File: src/rtl/qspi_flash_reader.sv
// Quad-SPI Fast Read Quad Output (0x6B) engine feeding the flash cache buffer.
// Optional QSPI_FLASH_READER_HOLD_CS_EN keeps chip select low while paused.
module qspi_flash_reader #(
    parameter int DUMMY_CYCLES   = 8,
    parameter int CS_HIGH_CYCLES = 2
) (
    input  logic        clk,
    input  logic        rst,
    input  logic        qspi_enable,
    input  logic [23:0] qspi_address,
    input  logic        qspi_changeAddress,
    input  logic        qspi_requestData,
    output logic [31:0] qspi_readData,
    output logic        qspi_readDataValid,
    output logic        flash_csb,
    output logic        flash_sck,
    output logic [3:0]  flash_io_we,
    output logic [3:0]  flash_io_write,
    input  logic [3:0]  flash_io_read
);

    typedef enum logic [2:0] {
        IDLE,
        CS_GAP,
        COMMAND,
        ADDRESS,
        DUMMY,
        DATA,
        WORD_END,
        PAUSE
    } state_t;

    localparam logic [7:0] CMD_READ   = 8'h6B;
    localparam logic [7:0] CMD_LAST   = 8'd7;
    localparam logic [7:0] ADDR_LAST  = 8'd23;
    localparam logic [7:0] DUMMY_LAST = 8'(DUMMY_CYCLES - 1);
    localparam logic [7:0] DATA_LAST  = 8'd7;
    localparam logic [7:0] GAP_LOAD   =
        8'((CS_HIGH_CYCLES > 0) ? CS_HIGH_CYCLES - 1 : 0);
    localparam state_t AFTER_ADDR = (DUMMY_CYCLES > 0) ? DUMMY : DATA;

    state_t      state_q, state_d;
    logic [7:0]  cnt_q, cnt_d;
    logic [7:0]  gap_q, gap_d;
    logic        sck_q, sck_d;
    logic        csb_q, csb_d;
    logic [3:0]  we_q, we_d;
    logic [3:0]  wr_q, wr_d;
    logic [23:0] addr_q, addr_d;
    logic [31:0] word_q, word_d;
    logic [31:0] rdata_q, rdata_d;
    logic        valid_q, valid_d;

    logic        abort;
    logic [7:0]  slot_last;
    state_t      phase_next;
    logic [4:0]  nib_lsb;
    logic        unused_addr_lsb;

    assign unused_addr_lsb = ^qspi_address[1:0];
    assign abort = qspi_changeAddress || !qspi_enable;

    always_comb begin
        state_d    = state_q;
        cnt_d      = cnt_q;
        gap_d      = gap_q;
        sck_d      = 1'b0;
        addr_d     = addr_q;
        word_d     = word_q;
        rdata_d    = rdata_q;
        valid_d    = 1'b0;
        slot_last  = DATA_LAST;
        phase_next = WORD_END;
        // high nibble of each byte arrives first
        nib_lsb    = {cnt_q[2:1], ~cnt_q[0], 2'b00};

        unique case (state_q)
            COMMAND: begin
                slot_last  = CMD_LAST;
                phase_next = ADDRESS;
            end
            ADDRESS: begin
                slot_last  = ADDR_LAST;
                phase_next = AFTER_ADDR;
            end
            DUMMY: begin
                slot_last  = DUMMY_LAST;
                phase_next = DATA;
            end
            default: ;
        endcase

        if (qspi_changeAddress) begin
            addr_d = {qspi_address[23:2], 2'b00};
        end

        if (abort) begin
            state_d = CS_GAP;
            cnt_d   = '0;
            gap_d   = GAP_LOAD;
            word_d  = '0;
        end else begin
            unique case (state_q)
                IDLE: begin
                    if (qspi_requestData) begin
                        state_d = COMMAND;
                        cnt_d   = '0;
                    end
                end
                CS_GAP: begin
                    if (gap_q == 8'd0) begin
                        state_d = IDLE;
                    end else begin
                        gap_d = gap_q - 8'd1;
                    end
                end
                COMMAND, ADDRESS, DUMMY, DATA: begin
                    if (!sck_q) begin
                        sck_d = 1'b1;
                        if (state_q == DATA) begin
                            word_d[nib_lsb +: 4] = flash_io_read;
                        end
                    end else if (cnt_q == slot_last) begin
                        cnt_d   = '0;
                        state_d = phase_next;
                        if (state_q == DATA) begin
                            valid_d = 1'b1;
                            rdata_d = word_q;
                            addr_d  = addr_q + 24'd4;
                        end
                    end else begin
                        cnt_d = cnt_q + 8'd1;
                    end
                end
                WORD_END: begin
                    if (qspi_requestData) begin
                        state_d = DATA;
                    end else begin
`ifdef QSPI_FLASH_READER_HOLD_CS_EN
                        state_d = PAUSE;
`else
                        state_d = CS_GAP;
                        gap_d   = GAP_LOAD;
`endif
                    end
                end
                PAUSE: begin
                    if (qspi_requestData) begin
                        state_d = DATA;
                    end
                end
            endcase
        end

        // pad lines are registered from the next state so they change with sck low
        csb_d = 1'b1;
        we_d  = 4'b1100;
        wr_d  = 4'b1100;
        unique case (state_d)
            COMMAND: begin
                csb_d = 1'b0;
                we_d  = 4'b1101;
                wr_d  = {3'b110, CMD_READ[~cnt_d[2:0]]};
            end
            ADDRESS: begin
                csb_d = 1'b0;
                we_d  = 4'b1101;
                wr_d  = {3'b110, addr_q[5'(ADDR_LAST - cnt_d)]};
            end
            DUMMY, DATA, WORD_END, PAUSE: begin
                csb_d = 1'b0;
            end
            default: ;
        endcase
    end

    always_ff @(posedge clk) begin
        if (rst) begin
            state_q <= IDLE;
            cnt_q   <= '0;
            gap_q   <= '0;
            sck_q   <= 1'b0;
            csb_q   <= 1'b1;
            we_q    <= 4'b1100;
            wr_q    <= 4'b1100;
            addr_q  <= '0;
            word_q  <= '0;
            rdata_q <= '0;
            valid_q <= 1'b0;
        end else begin
            state_q <= state_d;
            cnt_q   <= cnt_d;
            gap_q   <= gap_d;
            sck_q   <= sck_d;
            csb_q   <= csb_d;
            we_q    <= we_d;
            wr_q    <= wr_d;
            addr_q  <= addr_d;
            word_q  <= word_d;
            rdata_q <= rdata_d;
            valid_q <= valid_d;
        end
    end

    assign qspi_readData      = rdata_q;
    assign qspi_readDataValid = valid_q;
    assign flash_csb          = csb_q;
    assign flash_sck          = sck_q;
    assign flash_io_we        = we_q;
    assign flash_io_write     = wr_q;

endmodule
File: config.mk
export PLATFORM = ihp-sg13g2
export DESIGN_NAME = qspi_flash_reader
export DESIGN_NICKNAME = d
export VERILOG_FILES = /design/src/rtl/qspi_flash_reader.sv
export SDC_FILE = /design/constraint.sdc
export NUM_CORES = 1
export LEC_CHECK = 0
export BUFFER_PORTS_ARGS = -buffer_cell sg13g2_buf_2
export CORE_ASPECT_RATIO = 0.6
export CORE_UTILIZATION = 53
export DETAILED_ROUTE_END_ITERATION = 7
export PLACE_DENSITY = 0.78
export SYNTH_ARGS = -nofsm -noshare
export SYNTH_HDL_FRONTEND = slang
export SYNTH_SLANG_ARGS = --single-unit
export TNS_END_PERCENT = 1
File: constraint.sdc
create_clock -name clk -period 1.5 [get_ports clk]
set_input_delay 0.225 -clock clk [delete_from_list [all_inputs] [get_ports clk]]
set_output_delay 0.225 -clock clk [all_outputs]
set_load 0.05 [all_outputs]
File: ihp-sg13g2_excerpts/config.mk
# Some lines of ihp-sg13g2/config.mk
# The design's config.mk overrides what is set with ?=.
export DONT_USE_CELLS += \
sg13g2_lgcp_1 \
sg13g2_sighold \
sg13g2_slgcp_1 \
sg13g2_dfrbp_2
export MIN_ROUTING_LAYER    ?= Metal2
export MAX_ROUTING_LAYER    ?= Metal5
File: ihp-sg13g2_excerpts/tech.lef
# Some lines of ihp-sg13g2/lef/sg13g2_tech.lef
LAYER Metal1
  TYPE ROUTING ;
  DIRECTION HORIZONTAL ;
  PITCH 0.42 ;
  WIDTH 0.16 ;
END Metal1
LAYER Metal2
  TYPE ROUTING ;
  DIRECTION VERTICAL ;
  PITCH 0.48 ;
  WIDTH 0.20 ;
END Metal2
LAYER Metal3
  TYPE ROUTING ;
  DIRECTION HORIZONTAL ;
  PITCH 0.42 ;
  WIDTH 0.20 ;
END Metal3
LAYER Metal4
  TYPE ROUTING ;
  DIRECTION VERTICAL ;
  PITCH 0.48 ;
  WIDTH 0.20 ;
END Metal4
LAYER Metal5
  TYPE ROUTING ;
  DIRECTION HORIZONTAL ;
  PITCH 0.42 ;
  WIDTH 0.20 ;
END Metal5
# Some lines of ihp-sg13g2/lef/sg13g2_stdcell.lef
SITE CoreSite
  CLASS CORE ;
  SIZE 0.48 BY 3.78 ;
END CoreSite
File: ihp-sg13g2_excerpts/setRC.tcl
# Some lines of ihp-sg13g2/setRC.tcl
# kohm/um and pF/um, for estimates until the routed wires are extracted.
set_layer_rc -layer Metal2 -resistance 2.53519E-03 -capacitance 1.69121E-04
set_layer_rc -layer Metal3 -resistance 1.54329E-03 -capacitance 1.82832E-04
set_layer_rc -layer Metal4 -resistance 6.31424E-04 -capacitance 1.66454E-04
set_layer_rc -layer Metal5 -resistance 6.84051E-04 -capacitance 8.57431E-05
set_wire_rc -signal -resistance 2.07259E-03 -capacitance 1.73072E-04
set_wire_rc -clock -resistance 2.48603E-03 -capacitance 1.44812E-04
File: ihp-sg13g2_excerpts/cells.lib
/* Excerpt of the cell library that the flow read, with its values unchanged. It holds, for a
   selection of cell families, the type with the most total area after synthesis (run 1). Some cells
   of the worst setup path after synthesis (run 1) are included. Delay tables are given for some
   arcs of that path, cut to the rows and columns near its slews and loads. Where several tables fit
   an arc's edges, the slowest sets its delay; tables that set no delay on this path are left out.
   Further tables are examples, with their first few index points only. Everything else is left out.
   */
/* ihp-sg13g2/lib/sg13g2_stdcell_typ_1p20V_25C.lib */
library (sg13g2_stdcell_typ_1p20V_25C) {
  delay_model : table_lookup;
  capacitive_load_unit (1,pf);
  leakage_power_unit : "1pW";
  time_unit : "1ns";
  voltage_unit : "1V";
  input_threshold_pct_fall : 50;
  input_threshold_pct_rise : 50;
  nom_temperature : 25;
  nom_voltage : 1.2;
  output_threshold_pct_fall : 50;
  output_threshold_pct_rise : 50;
  slew_lower_threshold_pct_fall : 20;
  slew_lower_threshold_pct_rise : 20;
  slew_upper_threshold_pct_fall : 80;
  slew_upper_threshold_pct_rise : 80;
  operating_conditions (sg13g2_stdcell_typ_1p20V_25C) {
    process : 1;
    temperature : 25;
    voltage : 1.2;
  }
  power_lut_template (POWER_7x7ds1) {
    variable_1 : input_transition_time;
    variable_2 : total_output_net_capacitance;
  }
  lu_table_template (TIMING_DELAY_7x7ds1) {
    variable_1 : input_net_transition;
    variable_2 : total_output_net_capacitance;
  }
  power_lut_template (passive_POWER_7x1ds1) {
    variable_1 : input_transition_time;
  }
  cell (sg13g2_a21oi_1) {
    area : 9.072;
    cell_leakage_power : 114.477;
    pin (Y) {
      direction : "output";
      function : "!((A1*A2)+B1)";
    }
    pin (A1) {
      direction : "input";
      capacitance : 0.00301392;
    }
    pin (A2) {
      direction : "input";
      capacitance : 0.00304949;
    }
    pin (B1) {
      direction : "input";
      capacitance : 0.00287829;
    }
  }
  cell (sg13g2_a221oi_1) {
    area : 14.5152;
    pin (Y) {
      direction : "output";
      function : "!((A1*A2)+(B1*B2)+C1)";
      timing () {
        related_pin : "A1";
        timing_sense : negative_unate;
        timing_type : combinational;
        when : "(A2 * B1 * !B2 * !C1)";
        cell_rise (TIMING_DELAY_7x7ds1) {
          index_1 ("0.0186, 0.0966");
          index_2 ("0.001, 0.0234");
          values ( \
            "0.10679, 0.30735", \
            "0.135137, 0.3378" \
          );
        }
      }
    }
    pin (A1) {
      direction : "input";
      capacitance : 0.00296655;
    }
    pin (A2) {
      direction : "input";
      capacitance : 0.00300247;
    }
    pin (B1) {
      direction : "input";
      capacitance : 0.00292453;
    }
    pin (B2) {
      direction : "input";
      capacitance : 0.00302059;
    }
    pin (C1) {
      direction : "input";
      capacitance : 0.0028559;
    }
  }
  cell (sg13g2_buf_4) {
    area : 14.5152;
    pin (X) {
      direction : "output";
      function : "A";
      timing () {
        related_pin : "A";
        timing_sense : positive_unate;
        timing_type : combinational;
        cell_rise (TIMING_DELAY_7x7ds1) {
          index_1 ("0.0966, 0.174, 0.3294");
          index_2 ("0.001, 0.0936");
          values ( \
            "0.112562, 0.189354", \
            "0.142069, 0.221334", \
            "0.186016, 0.270647" \
          );
        }
      }
    }
    pin (A) {
      direction : "input";
      capacitance : 0.00370215;
    }
  }
  cell (sg13g2_dfrbpq_1) {
    area : 48.9888;
    cell_leakage_power : 510.516;
    pin (Q) {
      direction : "output";
      function : "IQ";
      timing () {
        related_pin : "CLK";
        timing_sense : non_unate;
        timing_type : rising_edge;
        cell_rise (TIMING_DELAY_7x7ds1) {
          index_1 ("0.0186, 0.0966");
          index_2 ("0.039, 0.0648");
          values ( \
            "0.264872, 0.336742", \
            "0.303134, 0.374646" \
          );
        }
      }
    }
    pin (CLK) {
      direction : "input";
      capacitance : 0.00276968;
      internal_power () {
        rise_power (passive_POWER_7x1ds1) {
          index_1 ("0.0186, 0.0966");
          values ( \
            "0.0110468, 0.0106605" \
          );
        }
      }
    }
    pin (D) {
      direction : "input";
      capacitance : 0.00141962;
    }
    pin (RESET_B) {
      direction : "input";
      capacitance : 0.00508666;
    }
    ff (IQ,IQN) {
      clear : "RESET_B'";
      clocked_on : "CLK";
      next_state : "D";
    }
  }
  cell (sg13g2_mux4_1) {
    area : 38.1024;
    pin (X) {
      direction : "output";
      function : "(A0*(!S0*!S1))+(A1*(S0*!S1))+(A2*(!S0*S1))+(A3*(S0*S1))";
      timing () {
        related_pin : "S0";
        timing_sense : negative_unate;
        timing_type : combinational;
        when : "(A2 * !A3 * S1)";
        cell_fall (TIMING_DELAY_7x7ds1) {
          index_1 ("0.0186, 0.0966");
          index_2 ("0.001, 0.0234");
          values ( \
            "0.194835, 0.275779", \
            "0.234428, 0.315231" \
          );
        }
      }
    }
    pin (A0) {
      direction : "input";
      capacitance : 0.0027824;
    }
    pin (A1) {
      direction : "input";
      capacitance : 0.00275974;
    }
    pin (A2) {
      direction : "input";
      capacitance : 0.00278105;
    }
    pin (A3) {
      direction : "input";
      capacitance : 0.00284281;
    }
    pin (S0) {
      direction : "input";
      capacitance : 0.00824878;
    }
    pin (S1) {
      direction : "input";
      capacitance : 0.00501805;
    }
  }
  cell (sg13g2_nand2_1) {
    area : 7.2576;
    cell_leakage_power : 81.2456;
    pin (Y) {
      direction : "output";
      function : "!(A*B)";
      internal_power () {
        related_pin : "B";
        rise_power (POWER_7x7ds1) {
          index_1 ("0.0186, 0.0966, 0.174");
          index_2 ("0.001, 0.0234");
          values ( \
            "0.00191815, 0.00206323", \
            "0.00176814, 0.00192937", \
            "0.00188254, 0.00186873" \
          );
        }
      }
    }
    pin (A) {
      direction : "input";
      capacitance : 0.00288593;
    }
    pin (B) {
      direction : "input";
      capacitance : 0.00297812;
    }
  }
  cell (sg13g2_nor2_1) {
    area : 7.2576;
    cell_leakage_power : 82.9235;
    pin (Y) {
      direction : "output";
      function : "!(A+B)";
    }
    pin (A) {
      direction : "input";
      capacitance : 0.00304068;
    }
    pin (B) {
      direction : "input";
      capacitance : 0.00291906;
    }
  }
  cell (sg13g2_o21ai_1) {
    area : 9.072;
    pin (Y) {
      direction : "output";
      function : "!((A1+A2)*B1)";
      timing () {
        related_pin : "A1";
        timing_sense : negative_unate;
        timing_type : combinational;
        cell_rise (TIMING_DELAY_7x7ds1) {
          index_1 ("0.0186, 0.0966");
          index_2 ("0.001, 0.0234, 0.039");
          values ( \
            "0.0668415, 0.223627, 0.330984", \
            "0.0953483, 0.256032, 0.363672" \
          );
        }
      }
    }
    pin (A1) {
      direction : "input";
      capacitance : 0.00337155;
    }
    pin (A2) {
      direction : "input";
      capacitance : 0.0033406;
    }
    pin (B1) {
      direction : "input";
      capacitance : 0.00320963;
    }
  }
}
# Word-level counts from Yosys, hierarchy flattened

Memories as Yosys holds them, arrays and structs flattened.
Index checks and enable logic that the tools add are counted.
W data, S select, Z words.

Register bits: 118
ROM bits: 8
Bits of input ports: 33
Output and inout port bits: 43
Logic and storage cells: 96
Memories: 1

$add $sub $neg: 5
Magnitude comparators: 2
Eq/ne operators: 18
Shift-type cells: 2
Mux-type cells: 34
Bitwise logic cells: 6
Reduce and logical (&&, ||, !) cells: 16

Memories:

| memory          | words | width | read ports | clocked after Yosys merged registers in | wr ports | line | source |
|---|---|---|---|---|---|---|---|
| (no name shown) | 8     | 1     | 1          | 0                                       | 0        | 163  | `wr_d = {3'b110, CMD_READ[~cnt_d[2:0]]};` |

Operators with widths:

| kind                     | number |
|---|---|
| $mux W24                 | 6 |
| $mux W8                  | 6 |
| $bwmux W32               | 1 |
| $pmux W8 S2              | 2 |
| $shift A4 B7 Y32 const A | 1 |
| $shiftx A4 B7 Y32        | 1 |
| $add A24 B3 Y24 const B  | 1 |
| $eq A3 B3 Y1 const B     | 8 |
| $mux W3                  | 7 |
| $pmux W3 S5              | 1 |
| $eq A3 B2 Y1 const B     | 4 |
| $pmux W3 S3              | 1 |
| $reduce_and A3 Y1        | 3 |
| $add A8 B1 Y8 const B    | 1 |
| $eq A8 B8 Y1             | 1 |
| $logic_not A8 Y1         | 1 |
| $sub A8 B1 Y8 const B    | 1 |
| $mux W1                  | 7 |
| $neg A5 Y7               | 1 |
| $lt A5 B6 Y1 const B     | 1 |
| $ne A3 B3 Y1 const B     | 2 |
| $reduce_or A6 Y1         | 1 |
| $bmux W1 S5              | 1 |
| $mux W5                  | 1 |
| other kinds (17)         | 23 |

# Logic depth before layout (Yosys ltp)

Gate-level depths: netlist (run 1).

Depth in word-level cells: 11
Gate-level depth with buffers: 11
Mapped depth without buffers: 8

# Least setup slack after synthesis (run 1)

Ideal clock, no wire load.

Kind: reg-to-reg
From: register sck_q, in the netlist flash_sck
To: register wr_q[0], in the netlist flash_io_write[0]
Setup time: 138 ps
Arrival time: 1538 ps
Data required time: 1362 ps
Slack: -176 ps
Stages on the path, launching flop included: 11
Period minus slack after synthesis: 1676 ps
Cell sequence: dfrbpq_1 -> buf_4 -> and3_1 -> a21oi_1 -> o21ai_1 -> buf_2 -> mux4_1 -> nand2_1 -> nand4_1 -> a21o_1 -> a221oi_1

Longest elaborated chain between the ends: 7
Elaborated cells between the ends (all ways): 15

RTL lines:

| element                                      | line     | source |
|---|---|---|
| start, declared                              | 45       | `logic sck_q, sck_d;` |
| start signal, assigned                       | 194      | `sck_q <= sck_d;` |
| $mux W8                                      | 118      | `if (!sck_q) begin` |
| $pmux W8 S2                                  | 103      | `unique case (state_q)` |
| $mux W8                                      | 97       | `if (abort) begin` |
| $sub A5 B5 Y5 or $not A3 Y3 (tied branches)  | 168, 163 |  |
| $bmux W1 S5 or $mem_v2 Z8 W1 (tied branches) | n/a      |  |
| $mux W1 (on tied branches)                   | 168, 163 |  |
| $pmux W1 S2 *                                | 159      | `unique case (state_d)` |
| end signal, assigned                         | 197      | `wr_q <= wr_d;` |
| end, declared                                | 48       | `logic [3:0] wr_q, wr_d;` |

Every way passes the cells marked *; elsewhere a longest branch is shown, timed or not. The select of a mux whose other input is x is not followed.
A chain may end at the register's enable or synchronous reset.

# Worst setup path after layout (run 1)

From: register state_q[1]
To: register wr_q[0], in the netlist flash_io_write[0]

Longest elaborated chain between the ends: 11
Elaborated cells between the ends (all ways): 32

RTL lines:

| element                                      | line     | source |
|---|---|---|
| start, declared                              | 42       | `state_t state_q, state_d;` |
| start signal, assigned                       | 191      | `state_q <= state_d;` |
| $eq A3 B2 Y1                                 | 77, 103  |  |
| $mux W5                                      | 77       | `unique case (state_q)` |
| $eq A8 B8 Y1                                 | 123      | `end else if (cnt_q == slot_last) begin` |
| $mux W8                                      | 123      |  |
| $mux W8                                      | 118      |  |
| $pmux W8 S2                                  | 103      |  |
| $mux W8                                      | 97       |  |
| $sub A5 B5 Y5 or $not A3 Y3 (tied branches)  | 168, 163 |  |
| $bmux W1 S5 or $mem_v2 Z8 W1 (tied branches) | n/a      |  |
| $mux W1 (on tied branches)                   | 168, 163 |  |
| $pmux W1 S2 *                                | 159      |  |

Marks and branches as above.

# Use of the excerpt's cells after synthesis (run 1)

Cells by type:

| library cell     | number | total area (µm²) |
|---|---|---|
| dfrbpq_1         | 112    | 5486.7 |
| nand2_1          | 115    | 834.6 |
| a21oi_1          | 89     | 807.4 |
| nor2_1           | 58     | 420.9 |
| o21ai_1          | 45     | 408.2 |
| a221oi_1         | 12     | 174.2 |
| buf_4            | 6      | 87.1 |
| mux4_1           | 2      | 76.2 |
| other types (29) | 242    | 2751.9 |
| all cells        | 681    | 11047.3 |

# Worst setup path after synthesis (run 1), arc by arc

Ideal clock, no wire load.

Kind: reg-to-reg
Clock arrival at the launching flip-flop: 0.0000 ns

Arc by arc:

| library cell | timing arc | edges        | input slew (ns) | load (pF) | arc delay (ns) | arrival at the output (ns) |
|---|---|---|---|---|---|---|
| dfrbpq_1     | CLK -> Q   | rise -> rise | 0.0000          | 0.0539    | 0.2972         | 0.2972 |
| buf_4        | A -> X     | rise -> rise | 0.2252          | 0.0203    | 0.1735         | 0.4706 |
| and3_1       | A -> X     | rise -> rise | 0.0466          | 0.0031    | 0.1084         | 0.5791 |
| a21oi_1      | A2 -> Y    | rise -> fall | 0.0332          | 0.0033    | 0.0589         | 0.6379 |
| o21ai_1      | A1 -> Y    | fall -> rise | 0.0598          | 0.0078    | 0.1298         | 0.7678 |
| buf_2        | A -> X     | rise -> rise | 0.1155          | 0.0397    | 0.1599         | 0.9277 |
| mux4_1       | S0 -> X    | rise -> fall | 0.0916          | 0.0029    | 0.2386         | 1.1663 |
| nand2_1      | B -> Y     | fall -> rise | 0.0382          | 0.0031    | 0.0394         | 1.2056 |
| nand4_1      | B -> Y     | rise -> fall | 0.0300          | 0.0028    | 0.0891         | 1.2947 |
| a21o_1       | A2 -> X    | fall -> fall | 0.0749          | 0.0030    | 0.1289         | 1.4236 |
| a221oi_1     | A1 -> Y    | fall -> rise | 0.0282          | 0.0014    | 0.1139         | 1.5376 |

Arrival time: 1.5376 ns
Data required time: 1.3619 ns
Slack: -0.1757 ns

==> impl_results.md, run 1 <==
- Run status: complete, but fails checks
- Failing checks: max-fanout violations, negative setup slack
- # diodes: 0
- Final setup fails: 3
- Detail Route Antenna Nets: 0
- CP max-delay cell: dfrbpq_2
- R2r startpoint: state_q[1]$_SDFF_PP0_
- CTS sink cnt: 112
- Clock power share: 36.9%
- Critical path's top delay family: compound AO/OA/AOI/OAI gates
- Synthesized area: 11,000 um^2
- Yosys warning count: 1
- Critical path buffer and inverter count: 1
- GRT Total Usage: 9.69%
- Worst Setup EP: flash_io_write[0]$_SDFF_PP0_
- Fin. max-slew vios: 0
- Most common cell on crit path: a21o_1
- Tmin final: 1.62 ns
- Setup slack after layout: -0.116 ns
- Sw frac: 15.6%
- Share of cells above drive strength 1: 15.7%
- Most frequent cells in the layout: 116 x tiehi, 114 x nand2_1, 109 x dfrbpq_1
- Port-buffer cells: 67
- TritonRoute pass-1 iters: 4
- Total number of vias: 5,544
- Most common cell after layout, fill and taps aside: tiehi
- Tap Cells: 0
- Mean Syn Cell Area: 16.2 um^2
- DP Area: 12,800 um^2
- Hold WC Path Type: primary input to flip-flop
- Unrepaired setup endpoints after global routing: true
- Post-synthesis register bit count: 112
- Crit-path max FO: 5
- Chip width: 221 um
- Worst-case clock skew: 0.0104 ns
- WL/cell: 24.2 um
- Crit-path max cell delay: 0.22 ns
- Final wirelength: 23.4 mm
- Critical register-to-register path endpoint: flash_io_write[0]$_SDFF_PP0_
- Final Hold Vio Count: 0
- Power Density: 507 nW/um^2
- Root Buffer: buf_8
- Comb pwr share: 4.2%
- Hold bufs inserted after CTS: 0
- Pwr Total: 6.97 mW
- Fmax: 619 MHz
- Sw Pwr: 1.09 mW
- Cell Rows: 29
- Fin nets: 987
- Initial antenna violation count: 0
- Fin area: 13,800 um^2
- Sequential fraction of design power: 58.8%
- Required @ worst endpoint: 1.65 ns
- R2r setup slk: -0.12 ns
- Initial DRC Count: 400
- Max VDD drop: 0.0191 V
- Area grow syn2layout: 24.6%
- Final period util: 108%
- Vias/cell: 5.74
- Die ar.: 32,500 um^2
- TritonCTS clock tree: built
- Clock insertion delay at the later pin of the skew report: 0.30 ns
- Critical path origin: state_q[1]$_SDFF_PP0_
- Crit path launch type: flip-flop
- CP endpoint kind: flip-flop
- Worst Reg-to-Reg Cells: 9
- I/O pin count: 76
- Clock buffer depth: 2
- Reg clk slew, reported paths: 0.03 ns
- Slew Limit Headroom: 89.4%
- Maxcap violations: 0
- Critical path cell sequence: xor2_1 -> buf_2 -> a22oi_1 -> o21ai_1 -> a21o_1 -> nand2_1 -> a21o_1 -> a21o_1 -> a221oi_1
- Cells after synthesis: 681
- Starting density of the core: 54.3%
- First-pass GRT wire length: 36.8 mm
- Library cells used by synthesis: 37
- Post-synthesis sequential area ratio: 49.7%
- Critical path type: flip-flop to flip-flop
- H-tree lvl count: 4
- Number of global-route vias before repair: 5,631
- Leakage: 492 nW
- Largest net degree at the start of global routing: 17
- Max-fanout violation count: 1
- Core area: 20,400 um^2
- Placed wire-length estimate: 18.3 mm
- Levels on crit path: 9
- Main synth FF type: dfrbpq_1
- Worst slew pin tran: 0.267 ns
- Gp weighted congestion: 0.516
- Die height: 147 um
- Internal Power: 5.88 mW
- Inserted Clock Buffers: 17
- Final global-route overflow total: 0
- Worst EP arrival: 1.76 ns
- Drt drc: 0
how the worst min path moves through the flow:
stage	from	to	slack, ns	cells past startpoint
after global placement	addr_q[1]$_SDFFE_PP0P_	addr_q[1]$_SDFFE_PP0P_	0.27	1
final	qspi_address[2]	addr_q[2]$_SDFF_PP0_	0.11	3
after detailed placement	addr_q[0]$_SDFFE_PP0P_	addr_q[0]$_SDFFE_PP0P_	0.27	1
after global routing	qspi_address[2]	addr_q[2]$_SDFF_PP0_	0.09	3
after floorplan	addr_q[0]$_SDFFE_PP0P_	addr_q[0]$_SDFFE_PP0P_	0.25	1
after CTS	qspi_address[2]	addr_q[2]$_SDFF_PP0_	0.10	3
power by group through the flow:
stage	combinational, mW	sequential (mW)	clock [mW]
2_1_floorplan	0.197	4.14	0
6_report	0.295	4.10	2.58
3_3_place_gp	0.268	4.14	0
5_1_grt	0.325	4.10	2.73
4_1_cts	0.281	4.10	2.60
3_5_place_dp	0.277	4.14	0
area by class of cell:
class                   count  area (um^2)
fillers                   986         6600
inverters                  18         98.0
tie cells                 118          856
clock buffers              31          851
flip-flops and latches    112         5490
repair buffers            196         1750
multi-input cells         491         4720
cells in the mapped netlist (2+ instances only):
cell type    n  area (um^2)
a21o_1       6         76.2
nand4_1      5         54.4
nor4_2       2         43.5
mux2_1      12          218
o21ai_1     45          408
buf_1       27          196
and2_1      19          172
dfrbpq_1   112         5490
buf_4        6         87.1
a21oi_1     89          807
nand2_1    115          835
nand3_1     12          109
and4_1       4         58.1
inv_1       18         98.0
xor2_1       4         58.1
buf_16       3          136
nor3_2       9          147
a221oi_1    12          174
xnor2_1      8          116
or3_1        2         25.4
buf_2       11         99.8
nor3_1      14          127
and3_1       5         63.5
nor2b_1     21          191
nor4_1       5         54.4
buf_8       11          259
a22oi_1     15          163
nand2b_1    19          172
nand3b_1     4         50.8
nor2_1      58          421
mux4_1       2         76.2
sequential cells by signal, summed over array words and instances, names as in the netlist:
register / cells
cnt_q: 8
gap_q: 8
word_q: 32
flash_io_write: 1
flash_io_we: 1
qspi_readData: 32
flash_sck: 1
state_q: 3
qspi_readDataValid: 1
addr_q: 24
flash_csb: 1
repair_timing:
item,in CTS,in global routing
endpoints found under the setup margin,16,59
resized for setup,3,20
pin swaps,5,12
setup buffers,7,1
through the flow:
step / worst slack [ns] / setup TNS [ns] / cells / hold WS [ns] / util, %
after global placement: -0.0716 / -0.0716 / 927 / 0.266 / 62.7
after detailed placement: -0.103 / -0.219 / 927 / 0.266 / 62.7
after CTS: -0.0666 / -0.112 / 965 / 0.103 / 67.2
final: -0.116 / -0.257 / 966 / 0.113 / 67.6
after floorplan: -0.0228 / -0.0228 / 797 / 0.254 / -
after global routing: -0.213 / -0.786 / 966 / 0.0920 / 67.6
cell families (layout without fill, tap and decap cells):
| group | Yosys count | count (layout) | synth area share [%] |
|---|---|---|---|
| other cells | 2 | 118 | 0.131 |
| xor+xnor | 12 | 12 | 1.58 |
| simple gates | 297 | 297 | 23.2 |
| mux | 14 | 14 | 2.66 |
| compound gates | 168 | 168 | 14.9 |
| flops | 112 | 112 | 49.7 |
| buf+inv | 76 | 245 | 7.93 |
layer usage:
metal / wire length [um] / vias up / track usage (%)
Metal5: 37 / - / 0
Metal3: 10700 / 179 / 16.3
Metal4: 848 / 4 / 0.0407
Metal1: - / 2846 / -
Metal2: 11800 / 2515 / 23.1
worst reg2reg max path, stage by stage, from the launching register on:
cell      delay (ns)
dfrbpq_2        0.22
xor2_1          0.22
buf_2           0.14
a22oi_1         0.13
o21ai_1         0.15
a21o_1          0.18
nand2_1         0.06
a21o_1          0.12
a21o_1          0.12
a221oi_1        0.14
(Power assumes the default switching activity.)
==> inputs of run 2 (changes only) <==
--- a/config.mk
+++ b/config.mk
@@ -7,9 +7,9 @@
 export LEC_CHECK = 0
 export BUFFER_PORTS_ARGS = -buffer_cell sg13g2_buf_2
 export CORE_ASPECT_RATIO = 0.6
-export CORE_UTILIZATION = 53
+export CORE_UTILIZATION = 59
 export DETAILED_ROUTE_END_ITERATION = 7
-export PLACE_DENSITY = 0.78
+export PLACE_DENSITY = 0.83
 export SYNTH_ARGS = -nofsm -noshare
 export SYNTH_HDL_FRONTEND = slang
 export SYNTH_SLANG_ARGS = --single-unit
==> constraint.sdc (replaced) <==
create_clock -name clk -period 1.7 [get_ports clk]
set_input_delay 0.255 -clock clk [delete_from_list [all_inputs] [get_ports clk]]
set_output_delay 0.255 -clock clk [all_outputs]
set_load 0.05 [all_outputs]
==> run 2 against run 1 <==
Effect of this change:
- the flow finishes with violations (max-fanout violations)
- clock skew is 0.0020 ns lower
- sequential share of layout area rose by 1.1 points
- sequential cell count unchanged
- die area is 8.2% lower
- largest cell class unchanged
- highest routed layer unchanged
==> impl_results.md, run 2 (synthesis gave the netlist of run 1 again) <==
- Final wirelength: 23.9 mm (+2.1%)
- Die height: 141 um (-4.0%)
- Root Buffer: buf_8
- Routed Metal2 length: 11.9 mm (+0.48%)
- Most frequent cells in the layout: 116 x tiehi, 112 x nand2_1, 110 x dfrbpq_1
- Required @ worst endpoint: 1.87 ns (+0.22 ns)
- Chip width: 212 um (-4.4%)
- Routed length on Metal3: 10.8 mm (+1.2%)
- Gp weighted congestion: 0.508 (-1.5%)
- # diodes: 0 (unchanged)
- Slew Limit Headroom: 88.5% (-0.83 points)
- Final Hold Vio Count: 0 (unchanged)
- Tmin final: 1.69 ns (+0.0778 ns)
- Max-fanout violation count: 1 (unchanged)
- CTS sink cnt: 112 (unchanged)
- Largest net degree at the start of global routing: 17 (unchanged)
- CP endpoint kind: flip-flop
- Share of cells above drive strength 1: 15.2% (-0.49 points)
- Most common cell on crit path: buf_8
- Tap Cells: 0 (unchanged)
- WL Metal4: 1.17 mm (+38%)
- Detail Route Antenna Nets: 0 (unchanged)
- Hold WC Path Type: primary input to flip-flop
- H-tree lvl count: 4 (unchanged)
- Fmax: 591 MHz (-4.6%)
- Die ar.: 29,800 um^2 (-8.2%)
- Clock insertion delay at the later pin of the skew report: 0.30 ns (about the same)
- Worst EP arrival: 1.86 ns (+0.10 ns)
- Final global-route overflow total: 0 (unchanged)
- Worst slew pin tran: 0.287 ns (+0.0207 ns)
- Fin nets: 947 (-4.1%)
- Cell Rows: 27 (-6.9%)
- TNS Setup: 0 ns (+0.257 ns)
- Crit-path max FO: 7 (+2)
- Maxcap violations: 0 (unchanged)
- Final setup fails: 0 (-3)
- First-pass GRT wire length: 36.4 mm (-1.1%)
- Unrepaired setup endpoints after global routing: true
- Inserted Clock Buffers: 17 (unchanged)
- Filler cell count: 775 (-21%)
- I/O pin count: 76 (unchanged)
- Crit-path max cell delay: 0.24 ns (+0.02 ns)
- Vias/cell: 6.05 (+5.4%)
- Run status: complete, but fails checks
- Leakage: 371 nW (-25%)
- GRT Total Usage: 10.6% (+0.90 points)
- Initial DRC Count: 512 (+28%)
- Starting density of the core: 61.4% (+7.2 points)
- Port-buffer cells: 67 (unchanged)
- Fin. max-slew vios: 0 (unchanged)
- Drt drc: 0 (unchanged)
- WL/cell: 26.2 um (+8.1%)
- TritonRoute pass-1 iters: 4 (unchanged)
- Max VDD drop: 0.0289 V (+51%)
- TritonCTS clock tree: built
- Worst-case clock skew: 0.00837 ns (-0.00203 ns)
- Area grow syn2layout: 21.2%
- Pre-CTS WS: 0.0259 ns (+0.129 ns)
- Reg clk slew, reported paths: 0.03 ns (about the same)
- Power Density: 449 nW/um^2 (-11%)
- Setup slack after layout: 0.00655 ns (+0.122 ns)
- Pwr Total: 6.02 mW (-14%)
- Most common cell after layout, fill and taps aside: tiehi
- Number of global-route vias before repair: 5,470 (-2.9%)
- Critical path's top delay family: simple AND/OR/NAND/NOR gates
- Failing checks: max-fanout violations
- Final period util: 99.6% (-8.1 points)
- CP max-delay cell: nor4_2
- Placed wire-length estimate: 18.1 mm (-1.5%)
- R2r setup slk: 0.007 ns (+0.12 ns)
- Critical path buffer and inverter count: 3 (+2)
- Critical path type: flip-flop to flip-flop
- Initial antenna violation count: 0 (unchanged)
- Critical path cell sequence: nand3b_1 -> xnor2_1 -> nor4_2 -> nand4_1 -> buf_4 -> buf_8 -> buf_8 -> o21ai_1 -> a221oi_1 -> nor2_1
- Core area: 18,000 um^2 (-12%)
- Total number of vias: 5,519 (-0.45%)
- Crit path launch type: flip-flop
- Worst hold margin: 0.168 ns (+0.0548 ns)
- Layout Utilization: 74.5% (+6.9 points)
- Hold bufs inserted after CTS: 0 (unchanged)
- Clock buffer depth: 2 (unchanged)
## run 2: changes by cell type in the layout (fill, tap and decap cells not counted), sizes merged
cell  before  now
buf      227  173
## run 2: layout make-up
class | count | area [um^2] | share of cell area (%)
multi-input cells | 491 | 4730 | 35.3
tie cells | 118 | 856 | 6.39
inverters | 18 | 98.0 | 0.732
clock buffers | 17 | 749 | 5.59
repair buffers | 156 | 1470 | 10.9
flip-flops and latches | 112 | 5490 | 41.0
## run 2: path summary, 6_finish.rpt
path                                from                      to  depth (start not counted)
setup / recovery   state_q[1]$_SDFF_PP0_    addr_q[5]$_SDFF_PP0_                         10
hold / removal                       rst   gap_q[0]$_SDFFE_PP0P_                          2
setup reg to reg   state_q[1]$_SDFF_PP0_    addr_q[5]$_SDFF_PP0_                         10
hold reg to reg   addr_q[0]$_SDFFE_PP0P_  addr_q[0]$_SDFFE_PP0P_                          1
## run 2: worst reg2reg max path: stages (launching register included)
cell and delay, ns:
dfrbpq_2 0.21, nand3b_1 0.13, xnor2_1 0.17, nor4_2 0.24, nand4_1 0.18, buf_4 0.15, buf_8 0.10, buf_8 0.08
o21ai_1 0.11, a221oi_1 0.10, nor2_1 0.09
## run 2: timing repair
item | 4_1_cts | 5_1_grt
setup buffers | 0 | 7
pin swaps | 2 | 22
gates resized for setup | 1 | 36
endpoints found under the setup margin | 3 | 40
## run 2: power breakdown
part	switching [mW]	internal [mW]
Sequential	0.0267	3.60
Clock	0.737	1.41
Combinational	0.165	0.0794
Total	0.929	5.09
## run 2: layer usage
layer / share of wire (%) / vias to the layer above / global-route usage (%)
Metal4: 4.9 / 2 / 0.228
Metal5: 0.071 / - / 0
Metal3: 45 / 224 / 17.3
Metal1: - / 2751 / -
Metal2: 50 / 2542 / 25.9
## run 2: stage by stage
stage | cell area (um^2) | std cells
floorplan | 11900 | 797
global placement | 12400 | 889
detailed placement | 12400 | 889
CTS | 13200 | 906
global route | 13400 | 912
finish | 13400 | 912
==> inputs of run 3 (changes only) <==
--- a/config.mk
+++ b/config.mk
@@ -5,11 +5,12 @@
 export SDC_FILE = /design/constraint.sdc
 export NUM_CORES = 1
 export LEC_CHECK = 0
+export ABC_AREA = 1
 export BUFFER_PORTS_ARGS = -buffer_cell sg13g2_buf_2
 export CORE_ASPECT_RATIO = 0.6
-export CORE_UTILIZATION = 59
+export CORE_UTILIZATION = 58
 export DETAILED_ROUTE_END_ITERATION = 7
-export PLACE_DENSITY = 0.83
+export PLACE_DENSITY = 0.82
 export SYNTH_ARGS = -nofsm -noshare
 export SYNTH_HDL_FRONTEND = slang
 export SYNTH_SLANG_ARGS = --single-unit
==> run 3 against run 2 <==
Effect of this change:
- the flow still finishes with violations (max-fanout violations)
- power down 0.11%
- critical path type unchanged
- utilization up 3.1 points
- largest power group unchanged
- wire length down 9.1%
- global-route usage down 0.63 points
- fmax up 1.1%
- synthesized cell count up 2.6%
- synthesized area down 6.6%
- worst setup slack better by 0.019 ns
- largest cell class unchanged
==> impl_results.md, run 3 <==
- Placed wire-length estimate: 16.1 mm (-11%)
- # diodes: 0 (unchanged)
- Most common cell after layout, fill and taps aside: tiehi
- Crit path launch type: flip-flop
- Most frequent cells in the layout: 116 x tiehi, 115 x a21oi_1, 107 x dfrbpq_1
- Critical path type: flip-flop to flip-flop
- CP max-delay cell: dfrbpq_2
- Maxcap violations: 0 (unchanged)
- Fmax: 597 MHz (+1.1%)
- Filler cell count: 713 (-8.0%)
- Crit-path max FO: 5 (-2)
- Root Buffer: buf_8
- Fin area: 13,100 um^2 (-2.2%)
- Initial DRC Count: 410 (-20%)
- Initial antenna violation count: 0 (unchanged)
- H-tree lvl count: 4 (unchanged)
- Unrepaired setup endpoints after global routing: true
- Die ar.: 28,700 um^2 (-4.0%)
- Largest net degree at the start of global routing: 17 (unchanged)
- Power Density: 459 nW/um^2 (+2.1%)
- Final setup fails: 0 (unchanged)
- Final Hold Vio Count: 0 (unchanged)
- Cell Rows: 26 (-3.7%)
- Layout Utilization: 77.6% (+3.1 points)
- Leakage: 314 nW (-15%)
- GRT Total Usage: 9.95% (-0.63 points)
- Worst EP arrival: 1.85 ns (about the same)
- Worst hold margin: 0.130 ns (-0.0386 ns)
- Vias/cell: 5.71 (-5.7%)
- Setup slack after layout: 0.0257 ns (+0.0192 ns)
- DP Cell Count: 921 (+3.6%)
- Total number of vias: 5,439 (-1.4%)
- Main synth FF type: dfrbpq_1
- Top cell type by total area after synthesis: dfrbpq_1
- Final cell count without fillers: 953 (+4.5%)
- Share of cells above drive strength 1: 15.6% (+0.39 points)
- Metal4 Resource Use GR: 0.322% (+0.093 points)
- Count leader, synth: a21oi_1
- Synth top cells by count: 118 x a21oi_1, 112 x dfrbpq_1, 99 x inv_1
- Port-buffer cells: 67 (unchanged)
- Pre-CTS WS: -0.00185 ns (-0.0278 ns)
- Chip width: 207 um (-2.1%)
- Crit-path max cell delay: 0.20 ns (-0.04 ns)
- Fin nets: 988 (+4.3%)
- Area contributors post-synth: dfrbpq_1 53%, a21oi_1 10%, o21ai_1 6.3%
- Core area: 16,900 um^2 (-6.1%)
- Routed length on Metal3: 9.93 mm (-8.0%)
- Drt drc: 0 (unchanged)
- Yosys warning count: 1 (unchanged)
- Area share of the largest cell type after synthesis: 53.2% (+3.5 points)
- Tmin final: 1.67 ns (-0.0192 ns)
- Library cells used by synthesis: 27 (-27%)
- Mean Syn Cell Area: 14.8 um^2 (-9.0%)
- Critical path buffer and inverter count: 5 (+2)
- Final wirelength: 21.7 mm (-9.1%)
- Number of global-route vias before repair: 5,512 (+0.77%)
- Max-fanout violation count: 1 (unchanged)
- Clock insertion delay at the later pin of the skew report: 0.30 ns (about the same)
- Post-synthesis register bit count: 112 (unchanged)
- Clock buffer depth: 2 (unchanged)
- DP Area: 12,000 um^2 (-3.0%)
- WL/cell: 22.8 um (-13%)
- Worst-case clock skew: 0.00647 ns (-0.00189 ns)
- Failing checks: max-fanout violations
- Critical path's top delay family: simple AND/OR/NAND/NOR gates
- Hold WC Path Type: primary input to flip-flop
- Final global-route overflow total: 0 (unchanged)
- Post-synthesis sequential area ratio: 53.2% (+3.5 points)
- Starting density of the core: 61.1% (-0.36 points)
- TritonRoute pass-1 iters: 5 (+1)
- Max VDD drop: 0.0120 V (-59%)
- Area grow syn2layout: 27.0%
- WL Metal4: 976 um (-17%)
- TNS Setup: 0 ns (unchanged)
- Gp weighted congestion: 0.506 (-0.39%)
- First-pass GRT wire length: 33.7 mm (-7.3%)
- Fin. max-slew vios: 0 (unchanged)
- Worst slew pin tran: 0.330 ns (+0.0424 ns)
- R2r startpoint: state_q[1]$_SDFF_PP0_
- Worst hold start: rst
- Pwr Total: 6.01 mW (-0.11%)
- Run status: complete, but fails checks
- Detail Route Antenna Nets: 0 (unchanged)
- Inserted Clock Buffers: 17 (unchanged)
- Required @ worst endpoint: 1.87 ns (about the same)
- Metal2 usage: 23.0% (-2.9 points)
- Routed Metal2 length: 10.8 mm (-9.3%)
- Final period util: 98.5% (-1.1 points)
- CP endpoint kind: flip-flop
- Die height: 138 um (-1.9%)
- Cells after synthesis: 699 (+2.6%)
- I/O pin count: 76 (unchanged)
- TritonCTS clock tree: built
- Reg clk slew, reported paths: 0.03 ns (about the same)
- CTS sink cnt: 112 (unchanged)
- Tap Cells: 0 (unchanged)
- Critical path cell sequence: buf_1 -> nor2_2 -> inv_2 -> nand2_2 -> nand2_2 -> inv_2 -> nand3_1 -> nand2_1 -> nand2_2 -> buf_2 -> inv_1 -> nand3_1 -> nand3_1 -> nand3_1 -> nand2_2 -> nand2_1 -> a21oi_2
- GR peak layer: Metal2
- Slew Limit Headroom: 86.9% (-1.7 points)
- GRT Metal3 Usage: 17.0% (-0.22 points)
- Synthesized area: 10,300 um^2 (-6.6%)
- Critical path origin: state_q[1]$_SDFF_PP0_
run 3: cell type report:
cell class	count	area [um^2]	area share, %
Tie cell	118	856	6.54
Inverter	99	557	4.25
Timing Repair Buffer	158	1360	10.4
Multi-Input combinational cell	449	4080	31.2
Sequential cell	112	5500	41.9
Clock buffer	17	749	5.72
run 3: path summary, 6_finish.rpt:
check | to | slack, ns | cells past startpoint
hold / removal | addr_q[18]$_SDFF_PP0_ | 0.13 | 2
setup reg to reg | flash_io_write[0]$_SDFF_PP0_ | 0.03 | 17
hold reg to reg | addr_q[0]$_SDFFE_PP0P_ | 0.29 | 2
setup / recovery | flash_io_write[0]$_SDFF_PP0_ | 0.03 | 17
run 3: cell families after synthesis:
family,count (synthesis),synth area share (%)
xor+xnor,10,1.41
simple gates,229,18.0
buf+inv,136,8.34
compound gates,210,19.0
other cells,2,0.141
flops,112,53.2
run 3: power by group:
part           internal (mW)  switching, mW
Sequential              3.60         0.0242
Clock                   1.41          0.725
Combinational         0.0809          0.171
Total                   5.09          0.920
run 3: repair_timing:
action                                  4_1_cts  5_1_grt
endpoints found under the setup margin        1       77
hold buffers                                  0        0
pin swaps                                     1       16
gates resized for setup                       4       46
setup buffers                                 2       13
run 3: metal layers:
layer / share of wire (%) / up-vias
Metal1: - / 2788
Metal2: 50 / 2483
Metal3: 46 / 164
Metal4: 4.5 / 4
Metal5: 0.041 / -
